===== src/rtl/bali_pkg.sv =====
// rtl/bali_pkg.sv - shared opcode constants, instruction length decode and fetch FSM states
package bali_pkg;

  localparam logic [7:0] BIPUSH       = 8'h10;
  localparam logic [7:0] SIPUSH       = 8'h11;
  localparam logic [7:0] LDC          = 8'h12;
  localparam logic [7:0] ILOAD        = 8'h15;
  localparam logic [7:0] ISTORE       = 8'h36;
  localparam logic [7:0] IINC         = 8'h84;
  localparam logic [7:0] IF_FIRST     = 8'h99;
  localparam logic [7:0] IF_LAST      = 8'ha7;
  localparam logic [7:0] INVOKESTATIC = 8'hb8;

  typedef enum logic [3:0] {
    IDLE,
    RD_OP,
    CAP_OP,
    RD_A1,
    CAP_A1,
    RD_A2,
    CAP_A2,
    RD_D,
    CAP_D
  } fetch_state_t;

  // Total instruction length in bytes (1..3), opcode included.
  function automatic logic [1:0] op_len(input logic [7:0] op);
    logic [1:0] len;
    len = 2'd1;
    if (op == BIPUSH || op == LDC || op == ILOAD || op == ISTORE)
      len = 2'd2;
    else if (op == SIPUSH || op == IINC || op == INVOKESTATIC ||
             (op >= IF_FIRST && op <= IF_LAST))
      len = 2'd3;
    return len;
  endfunction

endpackage


===== src/rtl/bytecode_fetch.sv =====
// rtl/bytecode_fetch.sv - instruction/data fetch FSM owning the single program memory read port
module bytecode_fetch
  import bali_pkg::*;
#(
  parameter int ADDR_WIDTH = 16
) (
  input  logic                  clk,
  input  logic                  rst,
  input  logic                  fetch_req,
  input  logic [ADDR_WIDTH-1:0] program_counter,
  input  logic                  data_req,
  input  logic [ADDR_WIDTH-1:0] dataindex,
  output logic [ADDR_WIDTH-1:0] mem_addr,
  output logic                  mem_rd,
  input  logic [7:0]            mem_rdata,
  output logic [7:0]            op_code,
  output logic [7:0]            arg1,
  output logic [7:0]            arg2,
  output logic                  op_valid,
  output logic [31:0]           dataparams,
  output logic                  data_valid,
  output logic                  busy
);

  fetch_state_t state, state_nx;

  logic                  pend_i, pend_d;
  logic [ADDR_WIDTH-1:0] pc_lat, idx_lat, cur_addr;
  logic [1:0]            cnt;
  logic [7:0]            sh_op, sh_a1;
  logic [23:0]           sh_data;
  logic                  start_i, start_d, done_i, done_d, dispatch;

  assign mem_rd   = (state == RD_OP) || (state == RD_A1) ||
                    (state == RD_A2) || (state == RD_D);
  assign mem_addr = mem_rd ? cur_addr + ADDR_WIDTH'(cnt) : '0;

  always_ff @(posedge clk or posedge rst) begin
    if (rst) state <= IDLE;
    else     state <= state_nx;
  end

  // Completing states dispatch the next request directly, so back-to-back fetches have no bubble.
  always_comb begin
    state_nx = state;
    start_i  = 1'b0;
    start_d  = 1'b0;
    done_i   = 1'b0;
    done_d   = 1'b0;
    dispatch = 1'b0;
    unique case (state)
      IDLE:   dispatch = 1'b1;
      RD_OP:  state_nx = CAP_OP;
      CAP_OP: begin
        if (op_len(mem_rdata) == 2'd1) begin
          done_i   = 1'b1;
          dispatch = 1'b1;
        end else begin
          state_nx = RD_A1;
        end
      end
      RD_A1:  state_nx = CAP_A1;
      CAP_A1: begin
        if (op_len(sh_op) == 2'd2) begin
          done_i   = 1'b1;
          dispatch = 1'b1;
        end else begin
          state_nx = RD_A2;
        end
      end
      RD_A2:  state_nx = CAP_A2;
      CAP_A2: begin
        done_i   = 1'b1;
        dispatch = 1'b1;
      end
      RD_D:   state_nx = CAP_D;
      CAP_D: begin
        if (cnt == 2'd3) begin
          done_d   = 1'b1;
          dispatch = 1'b1;
        end else begin
          state_nx = RD_D;
        end
      end
      default: state_nx = IDLE;
    endcase
    if (dispatch) begin
      if (pend_i || fetch_req) begin
        state_nx = RD_OP;
        start_i  = 1'b1;
      end else if (pend_d || data_req) begin
        state_nx = RD_D;
        start_d  = 1'b1;
      end else begin
        state_nx = IDLE;
      end
    end
  end

  always_ff @(posedge clk or posedge rst) begin
    if (rst) begin
      pend_i     <= 1'b0;
      pend_d     <= 1'b0;
      pc_lat     <= '0;
      idx_lat    <= '0;
      cur_addr   <= '0;
      cnt        <= 2'd0;
      sh_op      <= 8'h00;
      sh_a1      <= 8'h00;
      sh_data    <= 24'h0;
      op_code    <= 8'h00;
      arg1       <= 8'h00;
      arg2       <= 8'h00;
      op_valid   <= 1'b0;
      dataparams <= 32'h0;
      data_valid <= 1'b0;
      busy       <= 1'b0;
    end else begin
      op_valid   <= done_i;
      data_valid <= done_d;
      busy       <= (state_nx != IDLE);

      if (fetch_req) pc_lat  <= program_counter;
      if (data_req)  idx_lat <= dataindex;
      // A strobe on the serving edge only stays pending if it re-strobes an already pending request.
      pend_i <= start_i ? (pend_i & fetch_req) : (pend_i | fetch_req);
      pend_d <= start_d ? (pend_d & data_req)  : (pend_d | data_req);

      case (state)
        CAP_OP: begin
          sh_op <= mem_rdata;
          sh_a1 <= 8'h00;
          cnt   <= cnt + 2'd1;
          if (op_len(mem_rdata) == 2'd1) begin
            op_code <= mem_rdata;
            arg1    <= 8'h00;
            arg2    <= 8'h00;
          end
        end
        CAP_A1: begin
          sh_a1 <= mem_rdata;
          cnt   <= cnt + 2'd1;
          if (op_len(sh_op) == 2'd2) begin
            op_code <= sh_op;
            arg1    <= mem_rdata;
            arg2    <= 8'h00;
          end
        end
        CAP_A2: begin
          op_code <= sh_op;
          arg1    <= sh_a1;
          arg2    <= mem_rdata;
        end
        CAP_D: begin
          sh_data <= {sh_data[15:0], mem_rdata};
          cnt     <= cnt + 2'd1;
          if (cnt == 2'd3) dataparams <= {sh_data, mem_rdata};
        end
        default: ;
      endcase

      if (start_i) begin
        cur_addr <= pend_i ? pc_lat : program_counter;
        cnt      <= 2'd0;
      end else if (start_d) begin
        cur_addr <= pend_d ? idx_lat : dataindex;
        cnt      <= 2'd0;
      end
    end
  end

endmodule


===== config.mk =====
export PLATFORM = asap7
export DESIGN_NAME = bytecode_fetch
export DESIGN_NICKNAME = d
export VERILOG_FILES = /design/src/rtl/bali_pkg.sv /design/src/rtl/bytecode_fetch.sv
export SDC_FILE = /design/constraint.sdc
export NUM_CORES = 1
export LEC_CHECK = 0
export BUFFER_PORTS_ARGS = -buffer_cell BUFx4_ASAP7_75t_R
export CORE_AREA = 1 1 16.1 16.3
export CORNER = BC
export CTS_CLUSTER_SIZE = 20
export DETAILED_ROUTE_END_ITERATION = 7
export DIE_AREA = 0 0 17.1 17.3
export GPL_TIMING_DRIVEN = 0
export HOLD_SLACK_MARGIN = 8.0
export PLACE_DENSITY_LB_ADDON = 0.25
export SYNTH_ARGS = -nofsm -noshare
export SYNTH_HDL_FRONTEND = slang
export SYNTH_SLANG_ARGS = --single-unit

===== constraint.sdc =====
# times in ps, capacitances in fF
create_clock -name clk -period 400 [get_ports clk]
set_clock_uncertainty 20 [all_clocks]
set_input_delay 80 -clock clk [delete_from_list [all_inputs] [get_ports clk]]
set_output_delay 80 -clock clk [all_outputs]
set_load 2 [all_outputs]

# After elaboration in Yosys (flattened, before gate mapping)
# Index checks and enable logic that the tools add are counted.
[word_totals]
reg_bits = 155
in_bits = 44
output_inout_bits = 76
[op_classes]
add_sub_neg = 2
magnitude_cmp = 4
eq_ne = 27
mux = 43
bitwise_logic = 4
n_reduce_logical = 29
[op_table]
columns = ["cell", "count"]
rows = [
  ["16-bit two-way mux", 5],
  ["8-bit case mux with 3 select lines", 3],
  ["8-bit by 5-bit == test with 1-bit output (second input constant)", 8],
  ["8-bit two-way mux", 5],
  ["8-bit == test (second input constant)", 4],
  ["4-bit case mux with 8 select lines", 1],
  ["2-bit two-way mux", 9],
  ["1-bit logical OR", 17],
  ["16-bit by 2-bit adder with 16-bit output", 1],
  ["4-bit by 3-bit == test with 1-bit output (second input constant)", 4],
  ["8-bit by 6-bit == test with 1-bit output (second input constant)", 2],
  ["8-bit >= comparator (second input constant)", 2],
  ["8-bit <= comparator (second input constant)", 2],
  ["4-bit two-way mux", 4],
  ["8-bit case mux with 2 select lines", 1],
  ["1-bit two-way mux", 11],
  ["4-bit by 2-bit == test with 1-bit output (second input constant)", 2],
  ["3-bit two-way mux", 2],
  ["3-bit nonzero test", 2],
  ["2-bit == test (second input constant)", 2],
  ["4-bit by 1-bit == test with 1-bit output (second input constant)", 1],
  ["4-bit == test (second input constant)", 1],
  ["4-bit zero test", 1],
  ["2-bit != test (second input constant)", 2],
  ["13 further kinds", 17],
]

# Depth between registers and ports, before layout
# Gate-level depths: netlist of the first run.
[logic_depth]
depth_word = 13
mapped_depth = 10
ltp_nobuf = 9

# Worst setup path after synthesis of the first run
# No wires, ideal clock.
[synth_timing]
kind = "register -> output"
start = "reg cnt[0]"
end = "out mem_addr[15]"
arrival_time_ps = 295.7
path_slack_ps = 4.3
path_stages_with_launch = 10
n_path_buf = 0
cell_sequence = "DFFASRHQNx1 NOR2x1 FAx1 OR5x1 OR4x1 OR3x2 OR4x1 NOR2x1 XNOR2x2 AND2x4"
[synth_via]
elab_chain_len = 2
[synth_lines]
columns = ["item", "line", "text"]
rows = [
  ["start: declaration", "bytecode_fetch.sv:29", "logic [1:0] cnt;"],
  ["start signal: assignment", "bytecode_fetch.sv:133", "cnt <= cnt + 2'd1;"],
  ["start signal: assignment", "bytecode_fetch.sv:142", "cnt <= cnt + 2'd1;"],
  ["start signal: assignment", "bytecode_fetch.sv:156", "cnt <= cnt + 2'd1;"],
  ["16-bit by 2-bit adder with 16-bit output", "bytecode_fetch.sv:36", "assign mem_addr = mem_rd ? cur_addr + ADDR_WIDTH'(cnt) : '0;"],
  ["16-bit two-way mux", "bytecode_fetch.sv:36", ""],
  ["end: declaration", "bytecode_fetch.sv:13", "output logic [ADDR_WIDTH-1:0] mem_addr,"],
]
# No other way between the ends.

# Worst setup path after layout of the first run
[layout_timing]
start = "reg cur_addr[0]"
end = "out mem_addr[14]"
[layout_via]
elab_chain_len = 2
[layout_lines]
columns = ["item", "line", "text"]
rows = [
  ["start: declaration", "bytecode_fetch.sv:28", "logic [ADDR_WIDTH-1:0] pc_lat, idx_lat, cur_addr;"],
  ["start signal: assignment", "bytecode_fetch.sv:163", "cur_addr <= pend_i ? pc_lat : program_counter;"],
  ["start signal: assignment", "bytecode_fetch.sv:166", "cur_addr <= pend_d ? idx_lat : dataindex;"],
  ["16-bit by 2-bit adder with 16-bit output", "bytecode_fetch.sv:36", ""],
  ["16-bit two-way mux", "bytecode_fetch.sv:36", ""],
]
# No other way between the ends.

==> run summary, run 1 <==
Setup repair after global routing could not meet its margin everywhere. Entering global routing, the biggest net connects 58 pins. The via count of the first global-routing pass is 7493. The stage delay of the slowest cell on the critical path came out at 45 ps.

The maximum operating frequency is 2340 MHz. The TritonCTS buffer count is 17. The area of the core came out at 228 um2. Once layout is complete, the utilization of the core stands at 0.620.

Summed over all cells, the static leakage comes to 0.0721 uW. The cell family contributing the most delay on the critical path is simple AND/OR/NAND/NOR gates. The count of final setup violators is 3. The final routed DRC violation total is 0. STA classifies the critical path endpoint as a primary output. The violation count after the first detailed-routing iteration came out at 259.

Pin placement for this block handled 120 I/O pins. For this run, the detailed router's first-pass iteration total came to 4. The H-tree level count is 4. The total area of multi-input combinational cells is 43.6 um2. The net switching share of the total power came out at 0.362. The combinational share of power came out at 0.441. The final route contains 7938 vias. The number of buffers on the longest clock path is 2. The data required time at the worst endpoint came out at 300 ps. Traced cell by cell, the critical path runs through NOR2x1, FAx1, OR5x1, OR4x1, OR3x2, OR4x1, BUFx3, XNOR2x2, AND2x4, BUFx6f. Buffers placed on the I/O ports in this run total 117. The final standard cell count with taps included and fillers excluded came out at 1198.

The remaining max-slew budget at the tightest pin came out at 0.615. Synthesis inferred 155 register bits. The number of rows in the core area is 56.

The critical path is of the reg2out type. The power density over the cells came out at 18200 mW/mm2. The share of final-layout standard cells stronger than drive strength 1 came out at 0.345. The congestion estimate from routability-driven global placement came to 0.567. The post-synthesis area per instance is 0.146 um2.

At the later pin of the worst-skew pair, clock insertion delay measures 63 ps. The highest net fanout along the worst path is 3. Data arrives at the worst endpoint at 327 ps. In this run, distinct cell masters in the synthesized netlist total 30. In the final layout, flip-flops and latches occupy 58.8 um2.

The final hold violation count is 0. The final setup slack of the worst path came out at -26.6 ps. The number of warning messages in the yosys log came out at 1.

The sequential share of power came out at 0.347. The full die area came out at 296 um2. The first-pass GRT wire length is 3630 um. The number of nets in the finished design is 1118. After detailed routing, the average wire length per cell comes to 1.89 um. Measured along the y axis, the die boundary spans 17.3 um. The measured slew at the worst slew-check pin came out at 123 ps.

From left edge to right edge, the die measures 17.1 um. The most used cell along the critical path is OR4x1_ASAP7_75t_R. The estimated wirelength of the detail-placed design is 1700 um. The proportion of synthesized chip area in sequential cells is 0.523.

The max-slew violation count is 0. The final period utilization came out at 1.07. The diode insertion count for antenna repair is 0. The total placed cells including tap cells is 1156. The total wirelength of the detailed-routed design came out at 2260 um. The fill cell total of the finished layout came out at 1214.

The run finished, with violations left. The tightest min-delay check is of the in2reg type. The average via count per standard cell came out at 6.63. The clock edge transition at the registers on the reported setup and hold paths came out at 14 ps. The cell area after synthesis is 112 um2. IR analysis of the VDD net gives a maximum drop of 0.00510 V.

The nature of the critical path startpoint is a register. Across the run, the number of max-cap violations was 0. The area growth from synthesis to layout came out at 25.8%. Of the total power, the clock network draws 0.212. The number of cells produced by synthesis came out at 771. The buffer and inverter count on the worst path is 2. The total internal power came out at 1640 uW. TritonCTS built the clock tree. In this run the clock root is driven by a BUFx4_ASAP7_75t_R. The smallest clock period supported by the final layout is computed as 427 ps.

The overflow left after global routing came out at 0. For this design, the CTS-stage hold fixing added 0 buffers. The checks that failed: negative setup slack.

For this design, the slowest cell found on the critical path is DFFASRHQNx1_ASAP7_75t_R. Once detail routing completed, the nets flagged for antenna violations numbered 0. The global-route usage over all layers is 0.0940. The effective utilization at floorplan is 0.493.

The analysis attributes to net switching a power of 928 uW. Clock tree synthesis found a total of 155 sinks.
cell type report:
cell class / instances / share of cell area
flip-flops and latches: 155 / 0.416
multi-input cells: 425 / 0.309
repair buffers: 129 / 0.0961
tie cells: 155 / 0.0480
inverters: 138 / 0.0432
plain buffers: 52 / 0.0278
clock buffers: 19 / 0.0271
well taps: 112 / 0.0231
clock inverters: 13 / 0.0104
cell usage after synthesis:
cell type,number,area (um2)
DFFASRHQNx1_ASAP7_75t_R,155,58.8
INVx1_ASAP7_75t_R,137,5.99
NAND2x1_ASAP7_75t_R,100,8.75
OA21x2_ASAP7_75t_R,85,8.68
BUFx2_ASAP7_75t_R,49,3.57
AO32x1_ASAP7_75t_R,32,3.73
OA211x2_ASAP7_75t_R,29,3.38
AND2x2_ASAP7_75t_R,26,2.27
AND3x1_ASAP7_75t_R,25,2.19
AO21x1_ASAP7_75t_R,24,2.10
AO221x1_ASAP7_75t_R,24,3.50
AOI21x1_ASAP7_75t_R,19,2.22
OR3x1_ASAP7_75t_R,12,1.05
NOR2x1_ASAP7_75t_R,9,0.787
OAI21x1_ASAP7_75t_R,8,0.933
AND4x1_ASAP7_75t_R,7,0.714
XNOR2x2_ASAP7_75t_R,7,1.12
OR2x2_ASAP7_75t_R,6,0.525
OR4x1_ASAP7_75t_R,4,0.408
XOR2x2_ASAP7_75t_R,3,0.481
AND2x4_ASAP7_75t_R,1,0.146
BUFx3_ASAP7_75t_R,1,0.0875
BUFx4f_ASAP7_75t_R,1,0.117
BUFx6f_ASAP7_75t_R,1,0.146
FAx1_ASAP7_75t_R,1,0.204
INVx3_ASAP7_75t_R,1,0.0729
MAJx2_ASAP7_75t_R,1,0.131
OR3x2_ASAP7_75t_R,1,0.102
OR5x1_ASAP7_75t_R,1,0.117
TIEHIx1_ASAP7_75t_R,1,0.0437
through the flow:
stage	total power [uW]	instance area (um2)	worst slack, ps	setup TNS [ps]	hold WS [ps]
global route	2650	141	-37.2	-92.7	13.3
floorplan	1740	119	4.30	0	19.5
CTS	2570	141	-28.9	-53.9	14.9
detailed placement	2010	135	-28.0	-44.2	21.1
finish	2570	141	-26.6	-54.8	16.7
global placement	2000	134	-81.2	-11622	20.6
layout by cell type, fill, tap and decap left out, types with 2 or more instances in the layout:
master                     n
NAND2x1_ASAP7_75t_R      100
BUFx4_ASAP7_75t_R        114
BUFx10_ASAP7_75t_R        16
OR4x1_ASAP7_75t_R          4
AND3x1_ASAP7_75t_R        25
OA21x2_ASAP7_75t_R        85
NOR2x1_ASAP7_75t_R         9
TIEHIx1_ASAP7_75t_R      155
INVx4_ASAP7_75t_R          3
OAI21x1_ASAP7_75t_R        8
BUFx4f_ASAP7_75t_R         3
XNOR2x2_ASAP7_75t_R        7
AND2x2_ASAP7_75t_R        25
AOI21x1_ASAP7_75t_R       19
XOR2x2_ASAP7_75t_R         3
BUFx6f_ASAP7_75t_R         3
DFFASRHQNx1_ASAP7_75t_R  155
OA211x2_ASAP7_75t_R       29
AO21x1_ASAP7_75t_R        24
AND4x1_ASAP7_75t_R         7
OR2x2_ASAP7_75t_R          6
OR3x1_ASAP7_75t_R         12
INVx3_ASAP7_75t_R          4
INVx5_ASAP7_75t_R          7
BUFx12_ASAP7_75t_R         2
BUFx16f_ASAP7_75t_R        2
INVx1_ASAP7_75t_R        135
AO221x1_ASAP7_75t_R       24
BUFx3_ASAP7_75t_R         11
BUFx2_ASAP7_75t_R         49
AO32x1_ASAP7_75t_R        32
AND2x4_ASAP7_75t_R         2
flip-flops by register name (all words and copies together), names as in the netlist, 8 cells and up:
signal,count
op_code,8
arg2,8
sh_op,8
dataparams,32
cur_addr,16
pc_lat,16
arg1,8
idx_lat,16
sh_data,24
sh_a1,8
worst paths after layout:
| path | start | to | slack, ps | cells after the start |
|---|---|---|---|---|
| min in group asynchronous | rst | cur_addr[4] | 20 | 2 |
| setup reg to reg | state[1] | cur_addr[4] | 114 | 9 |
| max in group asynchronous | rst | sh_a1[1] | 248 | 3 |
| hold / removal | program_counter[0] | pc_lat[0] | 17 | 2 |
| hold reg to reg | sh_data[23] | sh_data[23] | 21 | 1 |
| setup / recovery | cur_addr[0] | mem_addr[14] | -27 | 10 |
kinds of logic (layout without fill, tap and decap cells):
group | after synthesis | in the layout | share of synthesized area
fa+ha+maj | 2 | 2 | 0.00299
xor+xnor | 10 | 10 | 0.0143
compound gates | 221 | 221 | 0.218
flops | 155 | 155 | 0.523
simple gates | 192 | 192 | 0.152
other cells | 1 | 155 | 0.000389
buf+inv | 190 | 351 | 0.0889
timing repair:
action / CTS / global route
endpoints found under the setup margin: 7 / 5
setup buffers: 8 / 3
gates cloned: 0 / 0
pin swaps: 7 / 3
resized for setup: 5 / 3
power groups by stage:
stage               registers [uW]  logic [uW]  clock network, uW
global route                   901        1180                567
finish                         890        1130                545
floorplan                      892         845                  0
CTS                            891        1130                549
detailed placement             905        1110                  0
global placement               910        1090                  0
worst reg2reg max path, stage delays in order (launching register included):
cell and delay (ps):
DFFASRHQNx1_ASAP7_75t_R 39, BUFx2_ASAP7_75t_R 22, INVx1_ASAP7_75t_R 27, AND4x1_ASAP7_75t_R 36, AOI21x1_ASAP7_75t_R 16, OA21x2_ASAP7_75t_R 21
OAI21x1_ASAP7_75t_R 13, NAND2x1_ASAP7_75t_R 26, BUFx2_ASAP7_75t_R 29, AO32x1_ASAP7_75t_R 24
metal layers:
layer | GRT usage | routed length (um) | vias up
M1 | - | - | 3006
M2 | 0.211 | 803 | 4359
M3 | 0.199 | 1170 | 483
M4 | 0.0234 | 215 | 90
M5 | 0.0267 | 71 | 0
M6 | 0 | 0 | 0
M7 | 0 | 0 | -
Power figures use the tool's default switching activity.
==> run 2: changes to the inputs <==
--- a/config.mk
+++ b/config.mk
@@ -6,11 +6,12 @@
 export NUM_CORES = 1
 export LEC_CHECK = 0
 export BUFFER_PORTS_ARGS = -buffer_cell BUFx4_ASAP7_75t_R
-export CORE_AREA = 1 1 16.1 16.3
+export CAP_MARGIN = 20
+export CORE_AREA = 1 1 17.9 18.1
 export CORNER = BC
-export CTS_CLUSTER_SIZE = 20
+export CTS_CLUSTER_SIZE = 24
 export DETAILED_ROUTE_END_ITERATION = 7
-export DIE_AREA = 0 0 17.1 17.3
+export DIE_AREA = 0 0 18.9 19.1
 export GPL_TIMING_DRIVEN = 0
 export HOLD_SLACK_MARGIN = 8.0
 export PLACE_DENSITY_LB_ADDON = 0.25
==> run 2 against run 1 <==
The flow still finishes with violations (negative setup slack). Final area rose by 0.41%. Power down 0.54%. Combinational power is essentially flat. Highest routed layer is now M6.
==> run summary, run 2 (synthesis results as in run 1) <==
The run finished, with violations left. The checks that failed: negative setup slack. The number of sinks driven by the clock tree came out at 155 (unchanged). The type of the worst setup path is reg2out. The static leakage came out at 0.0719 uW (-0.33%). In this run the critical register-to-register path is launched from state[1]. The final routed DRC violation total was 0 (unchanged).

The measured slew at the worst slew-check pin is 99.8 ps (-23.4 ps). The last weighted congestion value of the routability-driven placer is 0.550 (-3.0%). The total number of vias is 7929 (-0.11%).

The count of hold-fix buffers inserted at cts came out at 0 (unchanged). The largest registers in the layout are dataparams x32, sh_data x24. The tree is rooted in a BUFx4_ASAP7_75t_R. The total wirelength of the detailed-routed design is 2370 um (+4.7%). The number of input and output port buffers inserted is 117 (unchanged).

The I/O pin count is 120 (unchanged). The CTS tree is done. The final setup slack of the worst path came out at -37.6 ps (-11.0 ps). The max-slew violation count was 0 (unchanged). The via count of the first global-routing pass came out at 7397 (-1.3%).

The average via count per standard cell came out at 6.55 (-1.2%). The overflow left after global routing is 0 (unchanged). The first-pass GRT wire length is 3780 um (+4.0%). Setup repair after global routing could not meet its margin everywhere. In this run the worst hold path is classified as in2reg. The worst hold margin was 14.7 ps (-2.08 ps).

The clock edge transition at the registers on the reported setup and hold paths came out at 16 ps (+2 ps). The number of cells traversed by the worst register-to-register path came to 9 (unchanged). The area of the core came out at 287 um2 (+26%).

The worst setup path is launched from a register. The number of flip-flops in the largest register is 32 (unchanged). The vertical extent of the die is 19.1 um (+10%). The horizontal extent of the die is 18.9 um (+11%). The number of nets with antenna violations after routing was 0 (unchanged). The number of rows in the core area came out at 63 (+13%). The share of final-layout standard cells stronger than drive strength 1 was 0.345 (-0.000603).

The slack of the worst reg-to-reg path was 109 ps (-5 ps). The H-tree level count is 4 (unchanged). The clock period minus final worst setup slack was 438 ps (+11.0 ps). The instance area at placement came out at 135 um2 (+0.30%). The highest net fanout along the worst path came to 5 (+2). The data arrival at the endpoint of the critical path is 338 ps (+11 ps).

The maximum operating frequency came to 2290 MHz (-2.5%). The number of buffers on the longest clock path came out at 2 (unchanged). The final period utilization came out at 1.09 (+0.0275). The largest register by flop count is dataparams.

The path with the worst hold slack has its endpoint at pc_lat[9]. The remaining max-slew budget at the tightest pin came out at 0.688 (+0.0732). The library cells used most frequently in the layout, excluding fill and tap cells, are DFFASRHQNx1_ASAP7_75t_R, TIEHIx1_ASAP7_75t_R, INVx1_ASAP7_75t_R, BUFx4_ASAP7_75t_R, NAND2x1_ASAP7_75t_R. The largest vdd supply drop is 0.00511 V (+0.21%).

The count of final setup violators is 5 (+2). The latest clock arrival within the worst-skew pair is 64 ps (about the same). The max-capacitance violation count is 0 (unchanged). The detailed-router iteration count before antenna repair came out at 4 (unchanged). The detailed-route wire length per cell was 1.95 um (+3.6%). The effective utilization at floorplan is 0.392 (-0.101).

The violation count after the first detailed-routing iteration is 234 (-9.7%). The estimated wirelength of the detail-placed design came out at 1730 um (+1.6%). The diode insertion count for antenna repair is 0 (unchanged). The worst register-to-register path ends at cur_addr[3].

The worst setup path is captured at a primary output. The final hold violation count is 0 (unchanged). The data required time at the worst endpoint came out at 300 ps (about the same). The global-route usage over all layers came out at 0.0819 (-0.0122).

The post-route cell area came out at 142 um2 (+0.41%). The hold path depth is 2 (unchanged). The power density over the cells came out at 18000 mW/mm2 (-0.95%). The area growth from synthesis to layout is 26.3%. The maximum number of pins on one net before global-route repair is 62 (+6.9%). The worst min-delay path startpoint is program_counter[9]. The TritonCTS buffer count is 17 (unchanged). The full die area is 361 um2 (+22%). The number of nets in the finished design came out at 1117 (-0.089%).
-- run 2: cell types whose count changed in the layout (fill, tap and decap cells not counted), sizes merged --
cell and delta:
INV -2, CKINVDC +2, BUF -1
-- run 2: metal layers --
metal	wire length [um]	track usage
M2	948	0.189
M3	1160	0.165
M4	201	0.0272
M5	56	0.0199
M6	1	0
M7	0	0
-- run 2: through the flow --
stage	std cells	setup WS, ps	utilization	power, uW	TNS [ps]
CTS	1208	-46.1	0.494	2560	-169
finish	1211	-37.6	0.495	2550	-139
global route	1211	-51.0	0.495	2650	-212
global placement	1168	-96.5	0.470	2010	-13243
floorplan	925	4.30	-	1740	0
detailed placement	1170	-32.5	0.472	2010	-56.1
-- run 2: where the power goes --
group	switching, uW	total (uW)	internal (uW)
Sequential	132	887	755
Combinational	538	1130	588
Clock	258	538	280
-- run 2: repair_timing --
item	CTS	global route
endpoints found under the setup margin	7	7
setup buffers	6	4
gates cloned	0	0
resized for setup	4	3
pin swaps	7	3
-- run 2: how the worst max path moves through the flow --
stage | cells past startpoint | slack (ps) | startpoint | end
final | 10 | -38 | cnt[0] | mem_addr[14]
after global routing | 10 | -51 | cnt[0] | mem_addr[15]
after CTS | 10 | -46 | cnt[0] | mem_addr[15]
after detailed placement | 10 | -32 | cnt[0] | mem_addr[15]
after global placement | 2 | -97 | rst | op_code[5]
after floorplan | 9 | 4 | cnt[0] | mem_addr[15]
-- run 2: area by class of cell --
type | count | area (um2)
Inverter | 138 | 6.11
Tie cell | 155 | 6.78
Multi-Input combinational cell | 425 | 43.6
Sequential cell | 155 | 58.8
Timing Repair Buffer | 128 | 13.5
Tap cell | 126 | 3.67
Clock inverter | 13 | 1.91
Buffer | 52 | 3.92
Fill cell | 1534 | 145
Clock buffer | 19 | 3.67
-- run 2: critical path, cell delays in order, from the launching register on --
cell	delay (ps)
DFFASRHQNx1_ASAP7_75t_R	46
NOR2x1_ASAP7_75t_R	13
FAx1_ASAP7_75t_R	19
OR5x1_ASAP7_75t_R	43
OR4x1_ASAP7_75t_R	32
OR3x2_ASAP7_75t_R	27
OR4x1_ASAP7_75t_R	30
BUFx3_ASAP7_75t_R	17
XNOR2x2_ASAP7_75t_R	20
AND2x4_ASAP7_75t_R	14
BUFx6f_ASAP7_75t_R	11
==> run 3: changes to the inputs <==
--- a/config.mk
+++ b/config.mk
@@ -5,7 +5,7 @@
 export SDC_FILE = /design/constraint.sdc
 export NUM_CORES = 1
 export LEC_CHECK = 0
-export BUFFER_PORTS_ARGS = -buffer_cell BUFx4_ASAP7_75t_R
+export BUFFER_PORTS_ARGS = -buffer_cell BUFx2_ASAP7_75t_R
 export CAP_MARGIN = 20
 export CORE_AREA = 1 1 17.9 18.1
 export CORNER = BC
@@ -15,6 +15,7 @@
 export GPL_TIMING_DRIVEN = 0
 export HOLD_SLACK_MARGIN = 8.0
 export PLACE_DENSITY_LB_ADDON = 0.25
+export RECOVER_POWER = 50
 export SYNTH_ARGS = -nofsm -noshare
 export SYNTH_HDL_FRONTEND = slang
 export SYNTH_SLANG_ARGS = --single-unit
==> run 3 against run 2 <==
Final cell count grew 0.33%. Sequential cell count unchanged. Sequential share of layout area increased by 1.2 points. Register-to-register slack improved by 3 ps. Core utilization decreased by 1.4 points. Count of clock-buffer cells in the layout rose by 5. The run ends with max-capacitance violations, max-slew violations, negative setup slack unresolved. Fmax up 2.1%. Final area decreased by 2.8%. Critical path depth stayed put. Wire length is 1.4% higher. Combinational power fell by 6%. Via count increased by 1.3%.
==> run summary, run 3 (synthesis results as in run 1) <==
The register with the most flip-flops in the final layout is dataparams. The static leakage is 0.0678 uW (-5.8%). The sequential share of power came to 0.353 (+0.005).

The data required time at the worst endpoint is 300 ps (about the same). The switching power of the nets is 904 uW (-2.6%). The capture point of the worst reg-to-reg path is cur_addr[1].

The classification of the worst-slack hold path is in2reg. The share of power burned in the clock network is 0.226 (+0.015). The vertical extent of the die came out at 19.1 um (unchanged).

The number of input and output port buffers inserted came out at 117 (unchanged). The maximum operating frequency came out at 2330 MHz (+2.1%). The detailed-router iteration count before antenna repair is 4 (unchanged). The estimated wirelength of the detail-placed design came out at 1740 um (+0.79%).

The library cell used most frequently in the layout, excluding fill and tap cells, is BUFx2_ASAP7_75t_R. The largest vdd supply drop is 0.00485 V (-5.2%). The max-capacitance violation count came out at 1 (+1). In this run the clock root is driven by a BUFx4_ASAP7_75t_R. The max-slew violation count was 53 (+53).

The via count of the first global-routing pass is 7238 (-2.1%). The final setup slack of the worst path is -28.4 ps (+9.17 ps). Following the worst setup path forward leads to its endpoint at mem_addr[15].

The clock edge transition at the registers on the reported setup and hold paths came to 15 ps (-2 ps). The first-pass GRT wire length is 3770 um (-0.19%). The fill cell total of the finished layout is 1512 (-1.4%).

The critical path in this run is classified as reg2out. The area of the core is 287 um2 (unchanged). The worst slack at placement is -28.8 ps (+3.71 ps).

The total power after layout is 2520 uW (-1.1%). The remaining max-slew budget at the tightest pin is -0.0881 (-0.776). The total internal power is 1620 uW (-0.31%). The instance area at placement came out at 132 um2 (-2.5%). The effective utilization at floorplan is 0.392 (unchanged). The final hold violation count came to 0 (unchanged). The nature of the critical path startpoint is a register.

The average via count per standard cell came to 6.61 (+1.0%). The total number of vias is 8035 (+1.3%). The final standard cell count with taps included and fillers excluded is 1215 (+0.33%). The run finished, with violations left. The number of rows in the core area is 63 (unchanged).

The number of sinks driven by the clock tree came out at 155 (unchanged). The number of flip-flops in the largest register was 32 (unchanged). The TritonCTS buffer count is 17 (unchanged). The final period utilization came to 1.07 (-0.0229).

The final reports fail on max-capacitance violations, max-slew violations, negative setup slack. The I/O pin count is 120 (unchanged). The slack of the worst reg-to-reg path came out at 112 ps (+3 ps).

The data arrival at the endpoint of the critical path was 328 ps (-9 ps). The total placed cells including tap cells came out at 1170 (unchanged). The number of nets in the finished design came out at 1122 (+0.45%). The launching point of the worst reg2reg path is state[1]. The violation count after the first detailed-routing iteration is 246 (+5.1%). The largest registers in the layout are dataparams x32, sh_data x24. The final routed DRC violation total is 0 (unchanged). The area growth from synthesis to layout is 22.8%. The number of buffers on the longest clock path was 2 (unchanged). The detailed-route wire length per cell is 1.97 um (+1.1%). The H-tree level count came out at 4 (unchanged). The number of nets with antenna violations after routing is 0 (unchanged). The overflow left after global routing came out at 0 (unchanged).

The combinational share of power is 0.421 (-0.021). The total wirelength of the detailed-routed design came out at 2400 um (+1.4%). The global-route usage over all layers is 0.0821 (+0.000259).

The top cell types in the final layout, fill and taps aside, are BUFx2_ASAP7_75t_R, DFFASRHQNx1_ASAP7_75t_R, TIEHIx1_ASAP7_75t_R, INVx1_ASAP7_75t_R, NAND2x1_ASAP7_75t_R. The last weighted congestion value of the routability-driven placer came out at 0.550 (about the same). The number of cells traversed by the worst register-to-register path came out at 9 (unchanged). The share of final-layout standard cells stronger than drive strength 1 came out at 0.346 (+0.00149). In this run the worst setup path begins at cnt[0]. The net switching share of the total power was 0.359 (-0.00530).

The full die area came to 361 um2 (unchanged). The kind of end point of the critical path is a primary output. The power density over the cells came out at 18300 mW/mm2 (+1.7%).

The post-route cell area came out at 138 um2 (-2.8%). TritonCTS built the clock tree. The clock period minus final worst setup slack came out at 428 ps (-9.17 ps).

The measured slew at the worst slew-check pin came out at 348 ps (+248 ps). The diode insertion count for antenna repair came to 0 (unchanged). The horizontal extent of the die came out at 18.9 um (unchanged).

The latest clock arrival within the worst-skew pair came out at 63 ps (-2 ps). Setup repair after global routing could not meet its margin everywhere. The count of final setup violators came out at 4 (-1). The highest net fanout along the worst path is 3 (-2).

The maximum number of pins on one net before global-route repair is 61 (-1.6%).
## run 3: cell types whose count changed in the layout (fill, tap and decap cells not counted), sizes merged
| cell | before | now |
|---|---|---|
| BUF | 199 | 209 |
| CKINVDC | 3 | 0 |
| INV | 148 | 145 |
## run 3: repair_timing
| item | in CTS | in global routing |
|---|---|---|
| setup endpoints to repair | 7 | 5 |
| gates resized for setup | 5 | 0 |
| setup buffers | 6 | 2 |
| pin swaps | 7 | 2 |
| hold endpoints to repair | 0 | 6 |
| hold buffers | 0 | 6 |
## run 3: through the flow
stage / setup TNS (ps) / utilization / hold WS (ps)
finish: -78.9 / 0.481 / 11.3
global route: -134 / 0.481 / 8.03
CTS: -103 / 0.481 / 9.47
detailed placement: -46.2 / 0.460 / 20.9
global placement: -12663 / 0.458 / 20.6
floorplan: 0 / - / 19.5
## run 3: power groups by stage
stage	Combinational (uW)	Sequential [uW]	Clock, uW
3_5_place_dp	1050	904	0
6_report	1060	890	571
5_1_grt	1120	901	593
3_3_place_gp	1040	909	0
4_1_cts	1070	890	576
2_1_floorplan	845	892	0
## run 3: worst min-delay path by stage
stage | end | startpoint | slack (ps) | cells past startpoint
2_1_floorplan | sh_data[16] | sh_data[16] | 20 | 1
3_3_place_gp | sh_data[19] | sh_data[19] | 21 | 1
3_5_place_dp | sh_data[20] | sh_data[20] | 21 | 1
4_1_cts | pc_lat[8] | program_counter[8] | 9 | 2
5_1_grt | pc_lat[11] | program_counter[11] | 8 | 2
6_report | pc_lat[8] | program_counter[8] | 11 | 2
## run 3: layout make-up
| class | count | area (um2) | share of cell area |
|---|---|---|---|
| plain buffers | 52 | 3.92 | 0.0284 |
| clock buffers | 24 | 4.68 | 0.0339 |
| clock inverters | 7 | 0.627 | 0.00454 |
| inverters | 138 | 6.08 | 0.0441 |
| multi-input cells | 425 | 43.5 | 0.316 |
| flip-flops and latches | 155 | 58.8 | 0.426 |
| well taps | 126 | 3.67 | 0.0266 |
| tie cells | 155 | 6.78 | 0.0491 |
| repair buffers | 133 | 9.90 | 0.0718 |
## run 3: routing by layer
metal  up-vias  track usage  wire length (um)
M1        3013            -                 -
M2        4489        0.194               941
M3         475        0.164              1170
M4          58       0.0255               233
M5           0       0.0189                52
M6           0            0                 0
M7           -            0                 0
## run 3: critical path, stage by stage (launching register included)
cell and delay, ps:
DFFASRHQNx1_ASAP7_75t_R 47, NOR2x1_ASAP7_75t_R 15, FAx1_ASAP7_75t_R 19, OR5x1_ASAP7_75t_R 35, OR4x1_ASAP7_75t_R 29, OR3x2_ASAP7_75t_R 26
OR4x1_ASAP7_75t_R 31, NOR2x1_ASAP7_75t_R 11, XNOR2x2_ASAP7_75t_R 26, AND2x4_ASAP7_75t_R 13, BUFx6f_ASAP7_75t_R 12
